This run uses the IHP SG13G2 PDK with a modified .lib file. The gates' delay, capacitance and power values were changed, so the results differ from those of the original IHP SG13G2. The other PDK files (.lef, .gds, wire RC) are unchanged.

[config.mk]
export PLATFORM = ihp-sg13g2
export DESIGN_NAME = cs_risc_seq_ctrl
export DESIGN_NICKNAME = d
export VERILOG_FILES = /design/src/rtl/cs_risc_pkg.sv /design/src/rtl/cs_risc_wait_timer.sv /design/src/rtl/cs_risc_seq_ctrl.sv
export SDC_FILE = /design/constraint.sdc
export NUM_CORES = 1
export LEC_CHECK = 0
export ABC_AREA = 1
export ABC_CLOCK_PERIOD_IN_PS = 800
export BUFFER_PORTS_ARGS = -buffer_cell sg13g2_buf_4
export CAP_MARGIN = 5
export CORE_AREA = 22 22 85 88
export CTS_CLUSTER_DIAMETER = 150
export DETAILED_ROUTE_END_ITERATION = 6
export DIE_AREA = 0 0 107 110
export LIB_FILES = /design/modified/sg13g2_stdcell_typ_1p20V_25C.lib
export PLACE_DENSITY = 0.53
export SYNTH_ARGS = -nofsm -noshare
export SYNTH_HDL_FRONTEND = slang
export SYNTH_SLANG_ARGS = --single-unit
[constraint.sdc]
create_clock -name clk -period 0.8 [get_ports clk]
set_input_delay 0.04 -clock clk [delete_from_list [all_inputs] [get_ports clk]]
set_output_delay 0.04 -clock clk [all_outputs]
set_load 0.05 [all_outputs]
[src/rtl/cs_risc_pkg.sv]
// Shared opcode constants, state encoding and decode helper for the RISC sequencer.
package cs_risc_pkg;

    localparam int OPC_W = 6;

    localparam logic [OPC_W-1:0] OP_ALU_R  = 6'b000000;
    localparam logic [OPC_W-1:0] OP_ALU_I  = 6'b000001;
    localparam logic [OPC_W-1:0] OP_LOAD   = 6'b000010;
    localparam logic [OPC_W-1:0] OP_STORE  = 6'b000011;
    localparam logic [OPC_W-1:0] OP_BRANCH = 6'b000100;
    localparam logic [OPC_W-1:0] OP_JUMP   = 6'b000101;
    localparam logic [OPC_W-1:0] OP_HALT   = 6'b111111;

    typedef enum logic [2:0] {
        S_IDLE   = 3'd0,
        S_FETCH  = 3'd1,
        S_DECODE = 3'd2,
        S_EXEC   = 3'd3,
        S_MEM    = 3'd4,
        S_WB     = 3'd5,
        S_PCUPD  = 3'd6,
        S_HALT   = 3'd7
    } state_e;

    // Opcodes that run through the EXEC state.
    function automatic logic is_exec_op(input logic [OPC_W-1:0] op);
        return (op == OP_ALU_R) || (op == OP_ALU_I) || (op == OP_LOAD) ||
               (op == OP_STORE) || (op == OP_BRANCH) || (op == OP_JUMP);
    endfunction

endpackage

[src/rtl/cs_risc_wait_timer.sv]
// Consecutive wait-cycle counter; exists only when CS_RISC_SEQ_TIMEOUT_EN is defined.
`ifdef CS_RISC_SEQ_TIMEOUT_EN
module cs_risc_wait_timer #(
    parameter int TIMEOUT_CYCLES = 16
) (
    input  logic clk,
    input  logic reset,
    input  logic wait_i,
    input  logic ack_i,
    output logic expired_o
);

    localparam int CW = $clog2(TIMEOUT_CYCLES + 1);

    logic [CW-1:0] cnt_q, cnt_d;
    logic          stall;

    assign stall     = wait_i && !ack_i;
    assign expired_o = stall && (cnt_q == CW'(TIMEOUT_CYCLES - 1));
    assign cnt_d     = stall ? cnt_q + CW'(1) : '0;

    always_ff @(posedge clk or negedge reset) begin
        if (!reset) cnt_q <= '0;
        else        cnt_q <= cnt_d;
    end

endmodule
`endif

[src/rtl/cs_risc_seq_ctrl.sv]
// Multi-cycle RISC control sequencer. Define CS_RISC_SEQ_TIMEOUT_EN to bound
// memory-ack waits with TIMEOUT_CYCLES (sticky err_o, then HALT).
module cs_risc_seq_ctrl
    import cs_risc_pkg::*;
#(
    parameter int TIMEOUT_CYCLES = 16
) (
    input  logic             clk,
    input  logic             reset,
    input  logic [OPC_W-1:0] opcode_i,
    input  logic             branch_taken_i,
    input  logic             imem_ack_i,
    input  logic             dmem_ack_i,
    output logic             imem_req_o,
    output logic             ir_load_o,
    output logic             alu_en_o,
    output logic             dmem_req_o,
    output logic             dmem_we_o,
    output logic             rf_we_o,
    output logic             rf_wsel_o,
    output logic             pc_en_o,
    output logic             pc_sel_o,
    output logic             halted_o,
    output logic             illegal_o,
    output logic             err_o,
    output logic [2:0]       state_o
);

    if (TIMEOUT_CYCLES < 1) begin : g_bad_timeout
        $error("TIMEOUT_CYCLES must be at least 1");
    end

    state_e           state_q, state_d;
    logic [OPC_W-1:0] op_q, op_d;
    logic             br_q, br_d;
    logic             tmo;

`ifdef CS_RISC_SEQ_TIMEOUT_EN
    logic err_q;

    cs_risc_wait_timer #(.TIMEOUT_CYCLES(TIMEOUT_CYCLES)) u_wait_timer (
        .clk       (clk),
        .reset     (reset),
        .wait_i    ((state_q == S_FETCH) || (state_q == S_MEM)),
        .ack_i     ((state_q == S_FETCH) ? imem_ack_i : dmem_ack_i),
        .expired_o (tmo)
    );

    always_ff @(posedge clk or negedge reset) begin
        if (!reset)   err_q <= 1'b0;
        else if (tmo) err_q <= 1'b1;
    end

    assign err_o = err_q;
`else
    assign tmo   = 1'b0;
    assign err_o = 1'b0;
`endif

    always_ff @(posedge clk or negedge reset) begin
        if (!reset) state_q <= S_IDLE;
        else        state_q <= state_d;
    end

    // Instruction context is always written before it is consumed, so it needs no reset.
    always_ff @(posedge clk) begin
        op_q <= op_d;
        br_q <= br_d;
    end

    assign state_o = state_q;

    always_comb begin
        state_d    = state_q;
        op_d       = op_q;
        br_d       = br_q;
        imem_req_o = 1'b0;
        ir_load_o  = 1'b0;
        alu_en_o   = 1'b0;
        dmem_req_o = 1'b0;
        dmem_we_o  = 1'b0;
        rf_we_o    = 1'b0;
        rf_wsel_o  = 1'b0;
        pc_en_o    = 1'b0;
        pc_sel_o   = 1'b0;
        halted_o   = 1'b0;
        illegal_o  = 1'b0;
        case (state_q)
            S_IDLE: state_d = S_FETCH;
            S_FETCH: begin
                imem_req_o = 1'b1;
                if (imem_ack_i) begin
                    ir_load_o = 1'b1;
                    state_d   = S_DECODE;
                end else if (tmo) begin
                    state_d = S_HALT;
                end
            end
            S_DECODE: begin
                op_d = opcode_i;
                br_d = 1'b0;
                if (is_exec_op(opcode_i)) begin
                    state_d = S_EXEC;
                end else if (opcode_i == OP_HALT) begin
                    state_d = S_HALT;
                end else begin
                    illegal_o = 1'b1;
                    state_d   = S_PCUPD;
                end
            end
            S_EXEC: begin
                alu_en_o = 1'b1;
                br_d     = (op_q == OP_JUMP) || ((op_q == OP_BRANCH) && branch_taken_i);
                if ((op_q == OP_LOAD) || (op_q == OP_STORE))       state_d = S_MEM;
                else if ((op_q == OP_BRANCH) || (op_q == OP_JUMP)) state_d = S_PCUPD;
                else                                               state_d = S_WB;
            end
            S_MEM: begin
                dmem_req_o = 1'b1;
                dmem_we_o  = (op_q == OP_STORE);
                if (dmem_ack_i)  state_d = (op_q == OP_LOAD) ? S_WB : S_PCUPD;
                else if (tmo)    state_d = S_HALT;
            end
            S_WB: begin
                rf_we_o   = 1'b1;
                rf_wsel_o = (op_q == OP_LOAD);
                state_d   = S_PCUPD;
            end
            S_PCUPD: begin
                pc_en_o  = 1'b1;
                pc_sel_o = br_q;
                state_d  = S_FETCH;
            end
            S_HALT:  halted_o = 1'b1;
            default: state_d = S_IDLE;
        endcase
    end

endmodule

[ihp-sg13g2_excerpts/config.mk]
# From ihp-sg13g2/config.mk (excerpt)
# A value set with ?= is a default, which the design's own settings replace.
export DONT_USE_CELLS += \
sg13g2_lgcp_1 \
sg13g2_sighold \
sg13g2_slgcp_1 \
sg13g2_dfrbp_2
export CORE_MARGIN ?= 17.5
export PLACE_DENSITY ?= 0.65
export MIN_ROUTING_LAYER    ?= Metal2
export MAX_ROUTING_LAYER    ?= Metal5
[ihp-sg13g2_excerpts/tech.lef]
# From ihp-sg13g2/lef/sg13g2_tech.lef (excerpt)
LAYER Metal1
  TYPE ROUTING ;
  DIRECTION HORIZONTAL ;
  PITCH 0.42 ;
  WIDTH 0.16 ;
END Metal1
LAYER Metal2
  TYPE ROUTING ;
  DIRECTION VERTICAL ;
  PITCH 0.48 ;
  WIDTH 0.20 ;
END Metal2
LAYER Metal3
  TYPE ROUTING ;
  DIRECTION HORIZONTAL ;
  PITCH 0.42 ;
  WIDTH 0.20 ;
END Metal3
LAYER Metal4
  TYPE ROUTING ;
  DIRECTION VERTICAL ;
  PITCH 0.48 ;
  WIDTH 0.20 ;
END Metal4
LAYER Metal5
  TYPE ROUTING ;
  DIRECTION HORIZONTAL ;
  PITCH 0.42 ;
  WIDTH 0.20 ;
END Metal5
# From ihp-sg13g2/lef/sg13g2_stdcell.lef (excerpt)
SITE CoreSite
  CLASS CORE ;
  SIZE 0.48 BY 3.78 ;
END CoreSite
[ihp-sg13g2_excerpts/setRC.tcl]
# From ihp-sg13g2/setRC.tcl (excerpt)
# kohm/um and pF/um, for estimates until the routed wires are extracted.
set_layer_rc -layer Metal2 -resistance 2.53519E-03 -capacitance 1.69121E-04
set_layer_rc -layer Metal3 -resistance 1.54329E-03 -capacitance 1.82832E-04
set_layer_rc -layer Metal4 -resistance 6.31424E-04 -capacitance 1.66454E-04
set_layer_rc -layer Metal5 -resistance 6.84051E-04 -capacitance 8.57431E-05
set_wire_rc -signal -resistance 2.07259E-03 -capacitance 1.73072E-04
set_wire_rc -clock -resistance 2.48603E-03 -capacitance 1.44812E-04
[ihp-sg13g2_excerpts/modified/cells.lib]
/* modified .lib: these are not the original PDK's values */
/* Excerpt of the modified library that the flow read. Cells: for some kinds of gate, the type with
   the most total area after synthesis of the first run. It also covers part of the worst setup path
   after layout of the first run. Some of that path's arcs have their delay table, with only the
   index points near the path's slews and loads. Further tables are examples, with their first few
   index points only. Other cells, attributes and tables are omitted. */
/* /design/modified/sg13g2_stdcell_typ_1p20V_25C.lib (modified) */
library (sg13g2_stdcell_typ_1p20V_25C) {
  delay_model : table_lookup;
  capacitive_load_unit (1,pf);
  leakage_power_unit : "1pW";
  time_unit : "1ns";
  voltage_unit : "1V";
  nom_voltage : 1.2;
  power_lut_template (POWER_7x7ds1) {
    variable_1 : input_transition_time;
    variable_2 : total_output_net_capacitance;
  }
  lu_table_template (TIMING_DELAY_7x7ds1) {
    variable_1 : input_net_transition;
    variable_2 : total_output_net_capacitance;
  }
  power_lut_template (passive_POWER_7x1ds1) {
    variable_1 : input_transition_time;
  }
  cell (sg13g2_a21oi_1) {
    area : 9.072;
    cell_leakage_power : 72.1205;
    pin (Y) {
      direction : "output";
      function : "!((A1*A2)+B1)";
      timing () {
        related_pin : "A1";
        timing_sense : negative_unate;
        timing_type : combinational;
        cell_rise (TIMING_DELAY_7x7ds1) {
          index_1 ("0.0186, 0.0966, 0.174");
          index_2 ("0.001, 0.0234");
          values ( \
            "0.0234551, 0.0893515", \
            "0.0363239, 0.105581", \
            "0.0433683, 0.119226" \
          );
        }
      }
    }
    pin (A1) {
      direction : "input";
      capacitance : 0.00310434;
      rise_capacitance : 0.0030755;
      fall_capacitance : 0.00313318;
    }
    pin (A2) {
      direction : "input";
      capacitance : 0.00314097;
      rise_capacitance : 0.00318869;
      fall_capacitance : 0.00309325;
    }
    pin (B1) {
      direction : "input";
      capacitance : 0.00296464;
      rise_capacitance : 0.00303726;
      fall_capacitance : 0.00289202;
    }
  }
  cell (sg13g2_and2_1) {
    area : 9.072;
    cell_leakage_power : 100.455;
    pin (X) {
      direction : "output";
      function : "(A*B)";
      timing () {
        related_pin : "A";
        timing_sense : positive_unate;
        timing_type : combinational;
        cell_rise (TIMING_DELAY_7x7ds1) {
          index_1 ("0.0186, 0.0966");
          index_2 ("0.001, 0.0234, 0.039");
          values ( \
            "0.0391155, 0.0796984, 0.105483", \
            "0.0581074, 0.0992645, 0.125004" \
          );
        }
      }
    }
    pin (A) {
      direction : "input";
      capacitance : 0.00200862;
      rise_capacitance : 0.00201005;
      fall_capacitance : 0.00200718;
    }
    pin (B) {
      direction : "input";
      capacitance : 0.00200353;
      rise_capacitance : 0.00204571;
      fall_capacitance : 0.00196136;
    }
  }
  cell (sg13g2_buf_16) {
    area : 45.36;
    cell_leakage_power : 969.773;
    pin (X) {
      direction : "output";
      function : "A";
    }
    pin (A) {
      direction : "input";
      capacitance : 0.0126169;
      rise_capacitance : 0.0128285;
      fall_capacitance : 0.0124054;
    }
  }
  cell (sg13g2_buf_4) {
    area : 14.5152;
    pin (X) {
      direction : "output";
      function : "A";
      timing () {
        related_pin : "A";
        timing_sense : positive_unate;
        timing_type : combinational;
        cell_rise (TIMING_DELAY_7x7ds1) {
          index_1 ("0.0186, 0.0966");
          index_2 ("0.001, 0.0936, 0.156");
          values ( \
            "0.0545643, 0.112783, 0.14668", \
            "0.0866727, 0.145803, 0.179523" \
          );
        }
      }
    }
    pin (A) {
      direction : "input";
      capacitance : 0.00273959;
      rise_capacitance : 0.00285581;
      fall_capacitance : 0.00262338;
    }
  }
  cell (sg13g2_dfrbpq_1) {
    area : 48.9888;
    cell_leakage_power : 178.681;
    pin (Q) {
      direction : "output";
      function : "IQ";
      timing () {
        related_pin : "CLK";
        timing_sense : non_unate;
        timing_type : rising_edge;
        cell_rise (TIMING_DELAY_7x7ds1) {
          index_1 ("0.0186, 0.0966, 0.174");
          index_2 ("0.0234, 0.039");
          values ( \
            "0.128502, 0.153626", \
            "0.150627, 0.175818", \
            "0.165445, 0.190629" \
          );
        }
      }
    }
    pin (CLK) {
      direction : "input";
      capacitance : 0.00204956;
      rise_capacitance : 0.00219732;
      fall_capacitance : 0.00187718;
      internal_power () {
        rise_power (passive_POWER_7x1ds1) {
          index_1 ("0.0186, 0.0966, 0.174");
          values ( \
            "0.015576, 0.0150313, 0.0150685" \
          );
        }
      }
    }
    pin (D) {
      direction : "input";
      capacitance : 0.00105052;
      rise_capacitance : 0.00104305;
      fall_capacitance : 0.00105799;
    }
    pin (RESET_B) {
      direction : "input";
      capacitance : 0.00376413;
      rise_capacitance : 0.00377148;
      fall_capacitance : 0.003758;
    }
    ff (IQ,IQN) {
      clear : "RESET_B'";
      clocked_on : "CLK";
      next_state : "D";
    }
  }
  cell (sg13g2_inv_1) {
    area : 5.4432;
    cell_leakage_power : 33.3917;
    pin (Y) {
      direction : "output";
      function : "!(A)";
    }
    pin (A) {
      direction : "input";
      capacitance : 0.00283878;
      rise_capacitance : 0.00289001;
      fall_capacitance : 0.00278755;
    }
  }
  cell (sg13g2_inv_4) {
    area : 10.8864;
    pin (Y) {
      direction : "output";
      function : "!(A)";
      timing () {
        related_pin : "A";
        timing_sense : negative_unate;
        timing_type : combinational;
        cell_fall (TIMING_DELAY_7x7ds1) {
          index_1 ("0.0186, 0.0966, 0.174");
          index_2 ("0.001, 0.0936");
          values ( \
            "0.0115479, 0.0512012", \
            "0.022706, 0.0835507", \
            "0.0283531, 0.107655" \
          );
        }
      }
    }
    pin (A) {
      direction : "input";
      capacitance : 0.0111089;
      rise_capacitance : 0.0113081;
      fall_capacitance : 0.0109096;
    }
  }
  cell (sg13g2_nand2_1) {
    area : 7.2576;
    cell_leakage_power : 27.6235;
    pin (Y) {
      direction : "output";
      function : "!(A*B)";
      timing () {
        related_pin : "A";
        timing_sense : negative_unate;
        timing_type : combinational;
        cell_rise (TIMING_DELAY_7x7ds1) {
          index_1 ("0.0186, 0.0966");
          index_2 ("0.001, 0.0234");
          values ( \
            "0.0122677, 0.0469046", \
            "0.023601, 0.069937" \
          );
        }
      }
      internal_power () {
        related_pin : "B";
        rise_power (POWER_7x7ds1) {
          index_1 ("0.0186, 0.0966, 0.174");
          index_2 ("0.001, 0.0234");
          values ( \
            "0.00184142, 0.0019807", \
            "0.00169741, 0.0018522", \
            "0.00180724, 0.00179398" \
          );
        }
      }
    }
    pin (A) {
      direction : "input";
      capacitance : 0.00268391;
      rise_capacitance : 0.00272271;
      fall_capacitance : 0.00264512;
    }
    pin (B) {
      direction : "input";
      capacitance : 0.00276965;
      rise_capacitance : 0.00287931;
      fall_capacitance : 0.00265999;
    }
  }
  cell (sg13g2_nor2_1) {
    area : 7.2576;
    cell_leakage_power : 59.7049;
    pin (Y) {
      direction : "output";
      function : "!(A+B)";
      internal_power () {
        related_pin : "B";
        rise_power (POWER_7x7ds1) {
          index_1 ("0.0186, 0.0966, 0.174");
          index_2 ("0.001, 0.0234");
          values ( \
            "0.00231879, 0.0027525", \
            "0.0022322, 0.00248956", \
            "0.00239216, 0.0024666" \
          );
        }
      }
    }
    pin (A) {
      direction : "input";
      capacitance : 0.00282783;
      rise_capacitance : 0.00280133;
      fall_capacitance : 0.00285434;
    }
    pin (B) {
      direction : "input";
      capacitance : 0.00271473;
      rise_capacitance : 0.00278328;
      fall_capacitance : 0.00264617;
    }
  }
  cell (sg13g2_nor2b_2) {
    area : 12.7008;
    pin (Y) {
      direction : "output";
      function : "!(A+!B_N)";
      timing () {
        related_pin : "A";
        timing_sense : negative_unate;
        timing_type : combinational;
        cell_rise (TIMING_DELAY_7x7ds1) {
          index_1 ("0.0186, 0.0966");
          index_2 ("0.001, 0.0468, 0.078");
          values ( \
            "0.0162826, 0.0884665, 0.136259", \
            "0.0271918, 0.107189, 0.155055" \
          );
        }
      }
    }
    pin (A) {
      direction : "input";
      capacitance : 0.00527463;
      rise_capacitance : 0.00542002;
      fall_capacitance : 0.00512926;
    }
    pin (B_N) {
      direction : "input";
      capacitance : 0.00249284;
      rise_capacitance : 0.00253427;
      fall_capacitance : 0.00245141;
    }
  }
  cell (sg13g2_nor3_2) {
    area : 16.3296;
    pin (Y) {
      direction : "output";
      function : "!(A+B+C)";
      timing () {
        related_pin : "C";
        timing_sense : negative_unate;
        timing_type : combinational;
        cell_rise (TIMING_DELAY_7x7ds1) {
          index_1 ("0.0186, 0.0966");
          index_2 ("0.001, 0.0468, 0.078");
          values ( \
            "0.0245379, 0.134369, 0.207102", \
            "0.0368495, 0.149905, 0.223018" \
          );
        }
      }
    }
    pin (A) {
      direction : "input";
      capacitance : 0.00535651;
      rise_capacitance : 0.00529534;
      fall_capacitance : 0.00541769;
    }
    pin (B) {
      direction : "input";
      capacitance : 0.00534917;
      rise_capacitance : 0.00534764;
      fall_capacitance : 0.0053507;
    }
    pin (C) {
      direction : "input";
      capacitance : 0.00518182;
      rise_capacitance : 0.00534113;
      fall_capacitance : 0.0050225;
    }
  }
  cell (sg13g2_o21ai_1) {
    area : 9.072;
    cell_leakage_power : 69.652;
    pin (Y) {
      direction : "output";
      function : "!((A1+A2)*B1)";
      timing () {
        related_pin : "A1";
        timing_sense : negative_unate;
        timing_type : combinational;
        cell_rise (TIMING_DELAY_7x7ds1) {
          index_1 ("0.0186, 0.0966");
          index_2 ("0.001, 0.0234");
          values ( \
            "0.0387681, 0.129704", \
            "0.055302, 0.148499" \
          );
        }
      }
    }
    pin (A1) {
      direction : "input";
      capacitance : 0.00246123;
      rise_capacitance : 0.00252885;
      fall_capacitance : 0.00239361;
    }
    pin (A2) {
      direction : "input";
      capacitance : 0.00243864;
      rise_capacitance : 0.0025751;
      fall_capacitance : 0.00230217;
    }
    pin (B1) {
      direction : "input";
      capacitance : 0.00234303;
      rise_capacitance : 0.00240872;
      fall_capacitance : 0.00227734;
    }
  }
  cell (sg13g2_tiehi) {
    area : 7.2576;
    cell_leakage_power : 27.2911;
    pin (L_HI) {
      direction : "output";
      function : "1";
    }
  }
}
(results with the modified .lib)
# Word-level counts from Yosys, hierarchy flattened
# Index checks and enable logic that the tools add are counted.
# op_classes
n_eq_ne	19
muxes	23
n_reduce_logical	15
# ops
cell	count
$eq 6x2->1 const B	4
$eq 6x3->1 const B	4
$pmux 3 s6	1
$mux 1	15
$eq 3x3->1 const B	4
$mux 3	3
$logic_or 1x1->1	8
$eq 3x2->1 const B	2
$eq 6x1->1 const B	1
$eq 6x6->1 const B	1
$logic_not 6->1	1
$mux 2	3
$reduce_bool 6->1	1
$ne 2x2->1 const B	2
$eq 3x1->1 const B	1
$logic_not 3->1	1
$reduce_and 3->1	1
$pmux 1 s2	1
$reduce_bool 2->1	1
$reduce_or 2->1	1
$logic_and 1x1->1	1
# totals
reg_bits	10
output_inout_bits	15

# Longest topological paths before layout
# Gate-level depths: netlist of the first run.
# depth
depth_word	8
ltp_mapped	8
ltp_nobuf	8

# Worst setup path before layout of the first run
# OpenSTA, ideal clock, no wires.
# synth_timing
kind	flip-flop to output port
startpoint	register state_q[0] (netlist: state_o[0])
endpoint	output dmem_we_o
t_arrival_ns	0.749
required_ns	0.760
slack_ns	0.011
stages_incl_launch_ff	5
cell_sequence	dfrbpq_1 -> buf_16 -> nor3_2 -> inv_1 -> nor3_1
# synth_via
elab_chain_cells	2
# synth_rtl
item	line	rtl
start, declared	cs_risc_seq_ctrl.sv:33	state_e state_q, state_d;
start signal, assigned	cs_risc_seq_ctrl.sv:62	else state_q <= state_d;
$eq 3x3->1	cs_risc_seq_ctrl.sv:88	case (state_q)
$mux 1	cs_risc_seq_ctrl.sv:88	
end, declared	cs_risc_seq_ctrl.sv:18	output logic dmem_we_o,
# No other way between the ends.

# Final worst setup path of the first run
# layout_timing
startpoint	register state_q[1] (netlist: state_o[1])
endpoint	output illegal_o
# layout_via
elab_chain_cells	2
# layout_rtl
item	line	rtl
$eq 3x2->1	cs_risc_seq_ctrl.sv:88	
$mux 1	cs_risc_seq_ctrl.sv:88	
end, declared	cs_risc_seq_ctrl.sv:24	output logic illegal_o,
# No other way between the ends.

# Cells and area after synthesis of the first run, for the excerpt's cell types
# synth_cells_by_type
lib_cell	count	total_area_um2
dfrbpq_1	10	489.9
nand2_1	17	123.4
nor2_1	15	108.9
inv_1	14	76.2
o21ai_1	7	63.5
buf_16	1	45.4
nor3_2	2	32.7
a21oi_1	3	27.2
and2_1	3	27.2
nor2b_2	1	12.7
inv_4	1	10.9
tiehi	1	7.3
types not in the excerpt (11)	26	264.9
all cells	101	1290.0

# Slew, load and delay along the final worst setup path of the first run
# With extracted wires. A load is pins plus wire; the timer also models wire resistance, so a delay can differ from the table's value at that load.
# layout_launch
kind	flip-flop to output port
launch_clock_arrival_ns	0.1060
# layout_path_arcs
lib_cell	arc	edges	wire_delay_in_ns	in_slew_ns	load_pF	cell_delay_ns	out_arrival_ns
dfrbpq_1	CLK->Q	rise->rise	0.0000	0.0316	0.0300	0.1426	0.2487
inv_4	A->Y	rise->fall	0.0001	0.0737	0.0184	0.0296	0.2785
nor3_2	C->Y	fall->rise	0.0002	0.0201	0.0318	0.0984	0.3770
inv_2	A->Y	rise->fall	0.0005	0.1204	0.0100	0.0388	0.4163
nor2b_2	A->Y	fall->rise	0.0001	0.0262	0.0092	0.0303	0.4468
and2_1	A->X	rise->rise	0.0001	0.0290	0.0038	0.0468	0.4936
buf_4	A->X	rise->rise	0.0000	0.0173	0.0534	0.0864	0.5801
# layout_capture
t_arrival_ns	0.5809
required_ns	0.7600
slack_ns	0.1791

(results with the modified .lib)
==> run_results.csv, run 1 <==
group,metric,value,unit
synthesis,yosys.cell_types.count,23,
timing,finalClockSkew,0.005870,ns
clocking,max_root_sink_buffers,2,
route,drt-initial-drc-count,19,
timing,setup_total_negative_slack,0,ns
synthesis,synth_seq_area_share,37.97,%
finish,post-route-cell-area,1640,sq um
setup_path,timing.critical_path.cells,"inv_4 -> nor3_2 -> inv_2 -> nor2b_2 -> and2_1 -> buf_4",
route,post_drt_wl_per_cell,19.32,um
floorplanning,total_number_of_placement_rows,17,
setup_path,setup.worst_path.end_class,"output pin",
timing,number_of_max_fanout_violations_in_the_final_report,0,
route,ant_nets,0,
global_route,wire_length_of_the_first_global_routing_pass,4024,um
hold_path,timing.hold.worst_endpoint,"op_q[2]",
synthesis,synth_top_area_share,37.97,%
timing,finalWorstPathRequiredPeriod,0.6209,ns
power_and_ir_drop,internal-power,0.0009797,W
setup_path,cp_data_arrival_time,0.58,ns
route,drt_drc_violations_left,0,
floorplanning,design.portCount,26,
power_and_ir_drop,power_density,657.4,nW/um^2
global_route,overflow,0,
setup_path,r2r_end,"op_q[0]",
finish,post_route_cells_drive_above_1_share,32.58,%
placed_design,setup_slack_at_placement,0.2614,ns
setup_path,ff_to_ff_path_depth,5,
finish,num_antenna_cells,0,
power_and_ir_drop,clock_power_share,16.1,%
hold_path,worstHoldStart,"opcode_i[2]",
synthesis,netlist_top_cells_area,"sg13g2_dfrbpq_1 (38%), sg13g2_nand2_1 (9.6%), sg13g2_nor2_1 (8.4%), sg13g2_inv_1 (5.9%), sg13g2_nand2_2 (5.1%)",
global_route,tot_gr_track_use,3.235,%
placed_design,place.detailed.hpwl,2260,um
clocking,cts_setup_buffers,0,
setup_path,setup.reg_to_reg.worst_slack,0.27,ns
route,drt_first_pass_iters,4,
global_route,pin_count_of_the_biggest_net_entering_global_routing,9,
timing,fin_crit_sh,77.61,%
timing,relSlewSlack,95.20,%
setup_path,crit_path_max_incr_delay,0.14,ns
timing,unrepaired_setup_endpoints_after_global_routing,"no",
timing,upper_clock_frequency_limit,1611,MHz
route,dr_wl_metal4,21,um
finish,seqCellArea,489.9,sq um
finish,footprint_of_the_multi_input_gates,607.8,sq um
clocking,clk_root_buffer_cell,"sg13g2_buf_2",
power_and_ir_drop,net_switching_power,0.00009859,W
placed_design,place.gp.congestion,0.5040,
power_and_ir_drop,seq_power_share,78.8,%
finish,final_net_count,145,
finish,n_fill_cell,269,
clocking,cts-buffers-inserted,3,
finish,syn2layout_area_growth,27.15,%
global_route,number_of_antenna_violations_at_the_first_check_in_global_routing,0,
floorplanning,floorplan.core_area,4041,sq um
clocking,cts_hold_repair.buffers,0,
run,timing.max_cap.violations,0,
clocking,ctsResizeCount,0,
clocking,clk_latency,0.11,ns
floorplanning,die_w,107,um
route,postRouteWirelength,2550,um
setup_path,critical_path.reg2reg.startpoint,"state_o[1]",
power_and_ir_drop,power,0.001078,W
floorplanning,floorplan.initialDensity,31.93,%
clocking,cts_tree,"built",
timing,worst_slew_pin_slew,0.1204,ns
setup_path,critPathLaunchType,"flip-flop",
route,detailroute.via_count,633,
clocking,clock_sinks,10,
setup_path,crit_path_max_fanout,7,
power_and_ir_drop,switching_share,9.143,%
synthesis,synth_cells,101,
synthesis,syn_avg_cell_area,12.77,sq um
floorplanning,taps,0,
synthesis,synth_top_area_cell,"sg13g2_dfrbpq_1",
floorplanning,die-height,110,um
run_status,status,"complete, no violations",
timing,maxSlewViolCount,0,
route,wl_metal3,1300,um
setup_path,cp.required,0.76,ns
setup_path,timing_worst_setup_path_type,"flip-flop to output pin",
power_and_ir_drop,maximum_vdd_drop,13.25,mV
synthesis,synth_area,1290,sq um
route,detail_route.vias_per_cell,4.795,
placed_design,placed_cell_area,1613,sq um
hold_path,hold_class,"input pin to flip-flop",
route,wirelength_metal2,1229,um
synthesis,yosysWarningCount,1,
timing,setup_viol,0,
clocking,clock_pin_slew_on_the_worst_setup_and_hold_paths,0.04,ns
power_and_ir_drop,leakagePower,76.16,nW
global_route,grt_pass1_vias,698,
placed_design,port_buffer_count,24,
timing,setup_ws,0.1791,ns
power_and_ir_drop,power.share.combinational,5.0,%
clocking,h-tree-depth,1,
timing,final-hold-violation-count,0,
synthesis,synth-seq-cells,10,
setup_path,slowest_stage_cell_crit_path,"sg13g2_dfrbpq_1",
hold_path,whs_path_depth,3,
floorplanning,die_area,11770,sq um
worst max-delay path: cells and delay by family (launching register included):
kind / cells / cell delay, ns
buffers and inverters: 3 / 0.16
flip-flops: 1 / 0.14
AND/OR/NAND/NOR: 3 / 0.18
Yosys cell counts, drive strengths merged:
cell / count
and2: 3
dfrbpq: 10
nor2: 18
nand2: 23
buf: 3
o21ai: 7
inv: 17
tielo: 1
nor2b: 2
a21oi: 4
nor3: 5
tiehi: 1
nand3: 5
nand2b: 2
final cells by class:
type,instances,share of cell area (%)
clock buffer,3,1.659
inverter,17,6.195
multi-input combinational,69,37.06
sequential,10,29.87
tie,8,3.540
timing repair buffer,25,21.68
cell usage in the layout (no fill, tap or decap), drive strengths merged:
master	count
nor2	18
nor3	5
and2	3
nand2	23
nor2b	2
o21ai	7
nand3	5
dfrbpq	10
a21oi	4
nand2b	2
tielo	1
buf	28
tiehi	7
inv	17
sequential cells by signal, summed over array words and instances, names as in the netlist:
register / flops
br_q: 1
op_q: 6
state_o: 3
per-layer routing:
metal / track usage [%] / vias up / share of wire, %
Metal1: - / 369 / -
Metal2: 7.108 / 260 / 48
Metal3: 5.924 / 4 / 51
Metal4: 0 / 0 / 0.82
Metal5: 0 / - / 0
power by group through the flow:
stage / Clock [W] / Sequential [W] / Combinational [W]
6_report: 0.000174 / 0.000850 / 0.0000542
5_1_grt: 0.000207 / 0.000848 / 0.0000586
4_1_cts: 0.000184 / 0.000849 / 0.0000539
3_5_place_dp: 0 / 0.000858 / 0.0000538
3_3_place_gp: 0 / 0.000858 / 0.0000533
2_1_floorplan: 0 / 0.000858 / 0.0000157
kinds of logic after synthesis:
kind of cell | Yosys count | share of synthesized area, %
compound gates | 11 | 8.158
buf+inv | 20 | 13.78
flops | 10 | 37.97
other cells | 2 | 1.125
simple gates | 58 | 38.96
through the flow:
step           hold WS [ns]  std cells  util, %
2_1_floorplan       0.08797        107        -
4_1_cts             0.01686        132    40.59
3_5_place_dp         0.1390        129    39.92
3_3_place_gp         0.1374        129    39.92
6_report            0.02300        132    40.59
5_1_grt             0.01248        132    40.59
worst max-delay path by stage:
| stage | startpoint | endpoint | slack (ns) | cells after the start |
|---|---|---|---|---|
| after floorplan | state_o[0] | dmem_we_o | 0.01 | 4 |
| after global placement | state_o[1] | op_q[0] | 0.28 | 5 |
| after detailed placement | state_o[1] | op_q[0] | 0.26 | 5 |
| after CTS | state_o[2] | dmem_we_o | 0.16 | 5 |
| after global routing | state_o[1] | illegal_o | 0.11 | 6 |
| final | state_o[1] | illegal_o | 0.18 | 6 |
No activity file was read; power rests on OpenSTA's default activity.
==> run 2, diff against run 1 <==
Settings changed: ABC_AREA 1 to 0, PLACE_DENSITY 0.53 to 0.49.
(results with the modified .lib)
==> run 2 against run 1 <==
Compared with the run above: sequential share of layout area rose by 3.0 points; first-iteration DRC count rose to 2.6 times the previous value; sequential power rose by 84%; clock skew fell by 0.0039 ns; global-route usage fell by 0.17 points; cell count fell by 24%; setup slack got worse by 0.024 ns; area after synthesis fell by 12%; routed wire length fell by 6.1%; critical path depth fell by 2; highest routed layer unchanged.
==> run_results.csv, run 2 <==
group,metric,value,unit
timing,number_of_max_fanout_violations_in_the_final_report,0,
finish,registers.top_by_ff_count,"op_q",
synthesis,netlist_top_cells_area,"sg13g2_dfrbpq_1 (43%), sg13g2_mux2_1 (9.5%), sg13g2_and2_1 (6.4%), sg13g2_o21ai_1 (4.8%), sg13g2_buf_16 (4.0%)",
finish,mostFrequentLayoutCell,"sg13g2_buf_4",
timing,finalWorstPathRequiredPeriod,0.6451,ns
route,post_drt_wl_per_cell,23.95,um
clocking,cts-buffers-inserted,3,
synthesis,synth_area,1141,sq um
route,postRouteWirelength,2395,um
floorplanning,design.portCount,26,
finish,syn2layout_area_growth,30.68,%
synthesis,synth_top_area_cell,"sg13g2_dfrbpq_1",
route,drt_drc_violations_left,0,
placed_design,setup_slack_at_placement,0.2505,ns
timing,finalClockSkew,0.002004,ns
finish,post_route_cells_drive_above_1_share,29.00,%
hold_path,hold_class,"input pin to asynchronous set/reset pin",
power_and_ir_drop,maximum_vdd_drop,13.00,mV
global_route,number_of_antenna_violations_at_the_first_check_in_global_routing,0,
finish,most-common-layout-cells,"sg13g2_buf_4 (24), sg13g2_dfrbpq_1 (10), sg13g2_and2_1 (8)",
setup_path,critPathLaunchType,"flip-flop",
synthesis,yosys.cell_types.count,25,
placed_design,placed_cell_area,1464,sq um
floorplanning,floorplan.core_area,4041,sq um
route,drt-initial-drc-count,49,
setup_path,ff_to_ff_path_depth,3,
route,wl_metal3,1252,um
global_route,wire_length_of_the_first_global_routing_pass,3787,um
placed_design,place.gp.congestion,0.4907,
setup_path,cp_data_arrival_time,0.61,ns
timing,fin_crit_sh,80.64,%
floorplanning,die-height,110,um
floorplanning,taps,0,
timing,upper_clock_frequency_limit,1550,MHz
setup_path,timing_worst_setup_path_type,"flip-flop to output pin",
finish,n_fill_cell,272,
timing,setup_total_negative_slack,0,ns
synthesis,postSynth.topFlopCell,"sg13g2_dfrbpq_1",
finish,largest_register_ff_count,6,
synthesis,synth-seq-cells,10,
route,wirelength_metal2,1131,um
synthesis,synth_cells,69,
floorplanning,floorplan.initialDensity,28.24,%
run,timing.max_cap.violations,0,
setup_path,critical_path.reg2reg.startpoint,"state_o[1]",
global_route,tot_gr_track_use,3.064,%
clocking,clk_root_buffer_cell,"sg13g2_buf_2",
power_and_ir_drop,leakagePower,80.81,nW
global_route,grt_pass1_vias,608,
synthesis,yosys.cell_count.top_type,"sg13g2_dfrbpq_1",
setup_path,r2r_end,"op_q[0]",
setup_path,setup.reg_to_reg.worst_slack,0.25,ns
route,detail_route.vias_per_cell,5.390,
clocking,cts_setup_buffers,0,
floorplanning,die_w,107,um
route,dr_wl_metal4,11,um
global_route,overflow,0,
setup_path,setup.worst_path.end_class,"output pin",
floorplanning,total_number_of_placement_rows,17,
finish,final_net_count,113,
placed_design,port_buffer_count,24,
synthesis,yosys-top-cells-count,"sg13g2_dfrbpq_1 (10), sg13g2_and2_1 (8), sg13g2_mux2_1 (6), sg13g2_o21ai_1 (6), sg13g2_nor2b_1 (5)",
floorplanning,die_area,11770,sq um
setup_path,cp.required,0.76,ns
route,ant_nets,0,
clocking,max_root_sink_buffers,2,
clocking,clk_latency,0.11,ns
finish,num_antenna_cells,0,
clocking,clock_sinks,10,
clocking,cts_hold_repair.buffers,0,
synthesis,yosysWarningCount,1,
timing,worst_slew_pin_slew,0.1414,ns
route,drt_first_pass_iters,4,
timing,setup_viol,0,
finish,post-route-cell-area,1491,sq um
timing,unrepaired_setup_endpoints_after_global_routing,"no",
synthesis,synth_seq_area_share,42.93,%
clocking,ctsResizeCount,0,
clocking,clock_pin_slew_on_the_worst_setup_and_hold_paths,0.04,ns
timing,maxSlewViolCount,0,
power_and_ir_drop,power_density,2096,nW/um^2
clocking,h-tree-depth,1,
clocking,cts_tree,"built",
setup_path,crit_path_max_fanout,7,
synthesis,syn_avg_cell_area,16.54,sq um
placed_design,place.detailed.hpwl,2052,um
timing,final-hold-violation-count,0,
route,detailroute.via_count,539,
run_status,status,"complete, no violations",
synthesis,synth_top_area_share,42.93,%
timing,setup_ws,0.1549,ns
timing,relSlewSlack,94.36,%
global_route,pin_count_of_the_biggest_net_entering_global_routing,8,
==> run 2: worst max-delay path by stage <==
stage / start / to / cells after the start
floorplan: state_o[0] / dmem_we_o / 4
global placement: state_o[1] / op_q[5] / 3
detailed placement: state_o[1] / op_q[3] / 3
CTS: state_o[1] / illegal_o / 4
global route: state_o[1] / illegal_o / 4
finish: state_o[1] / illegal_o / 4
==> run 2: through the flow <==
step / util (%) / cells / total power, W / hold slack (ns)
after global placement: 36.24 / 97 / 0.002999 / 0.1533
after detailed placement: 36.24 / 97 / 0.002980 / 0.1506
final: 36.91 / 100 / 0.003127 / 0.04356
after global routing: 36.91 / 100 / 0.003304 / 0.03366
after CTS: 36.91 / 100 / 0.003163 / 0.03832
after floorplan: - / 75 / 0.002640 / 0.09626
==> run 2: power by group <==
part / internal [W] / switching (W) / total [W]
registers: 0.00142 / 0.000139 / 0.00156
logic: 0.000702 / 0.000689 / 0.00139
clock network: 0.0000956 / 0.0000796 / 0.000175
==> run 2: critical path, cell delays in order (launching register included) <==
cell and delay, ns:
sg13g2_dfrbpq_1 0.14, sg13g2_nor2b_2 0.08, sg13g2_and2_1 0.11, sg13g2_and2_1 0.07, sg13g2_buf_4 0.09
==> run 2: cells by family after synthesis <==
family	Yosys count	synth area share, %
XOR/XNOR	1	1.272
buffers and inverters	6	8.268
AND/OR/NAND/NOR	32	26.55
AO/OA/AOI/OAI	12	10.17
other	2	1.272
multiplexers	6	9.540
flip-flops	10	42.93
==> run 2: area by class of cell <==
cell class | count | area, sq um | share of cell area [%]
inverter | 2 | 10.89 | 0.7299
timing repair buffer | 26 | 362.9 | 24.33
tie | 8 | 58.06 | 3.893
clock buffer | 3 | 27.22 | 1.825
sequential | 10 | 489.9 | 32.85
multi-input combinational | 51 | 542.5 | 36.37
==> run 2: routing by layer <==
| metal | part of all wire, % | global-route usage [%] | vias up |
|---|---|---|---|
| Metal5 | 0 | 0 | - |
| Metal2 | 47 | 6.863 | 240 |
| Metal1 | - | - | 295 |
| Metal4 | 0.46 | 0 | 0 |
| Metal3 | 52 | 5.510 | 4 |
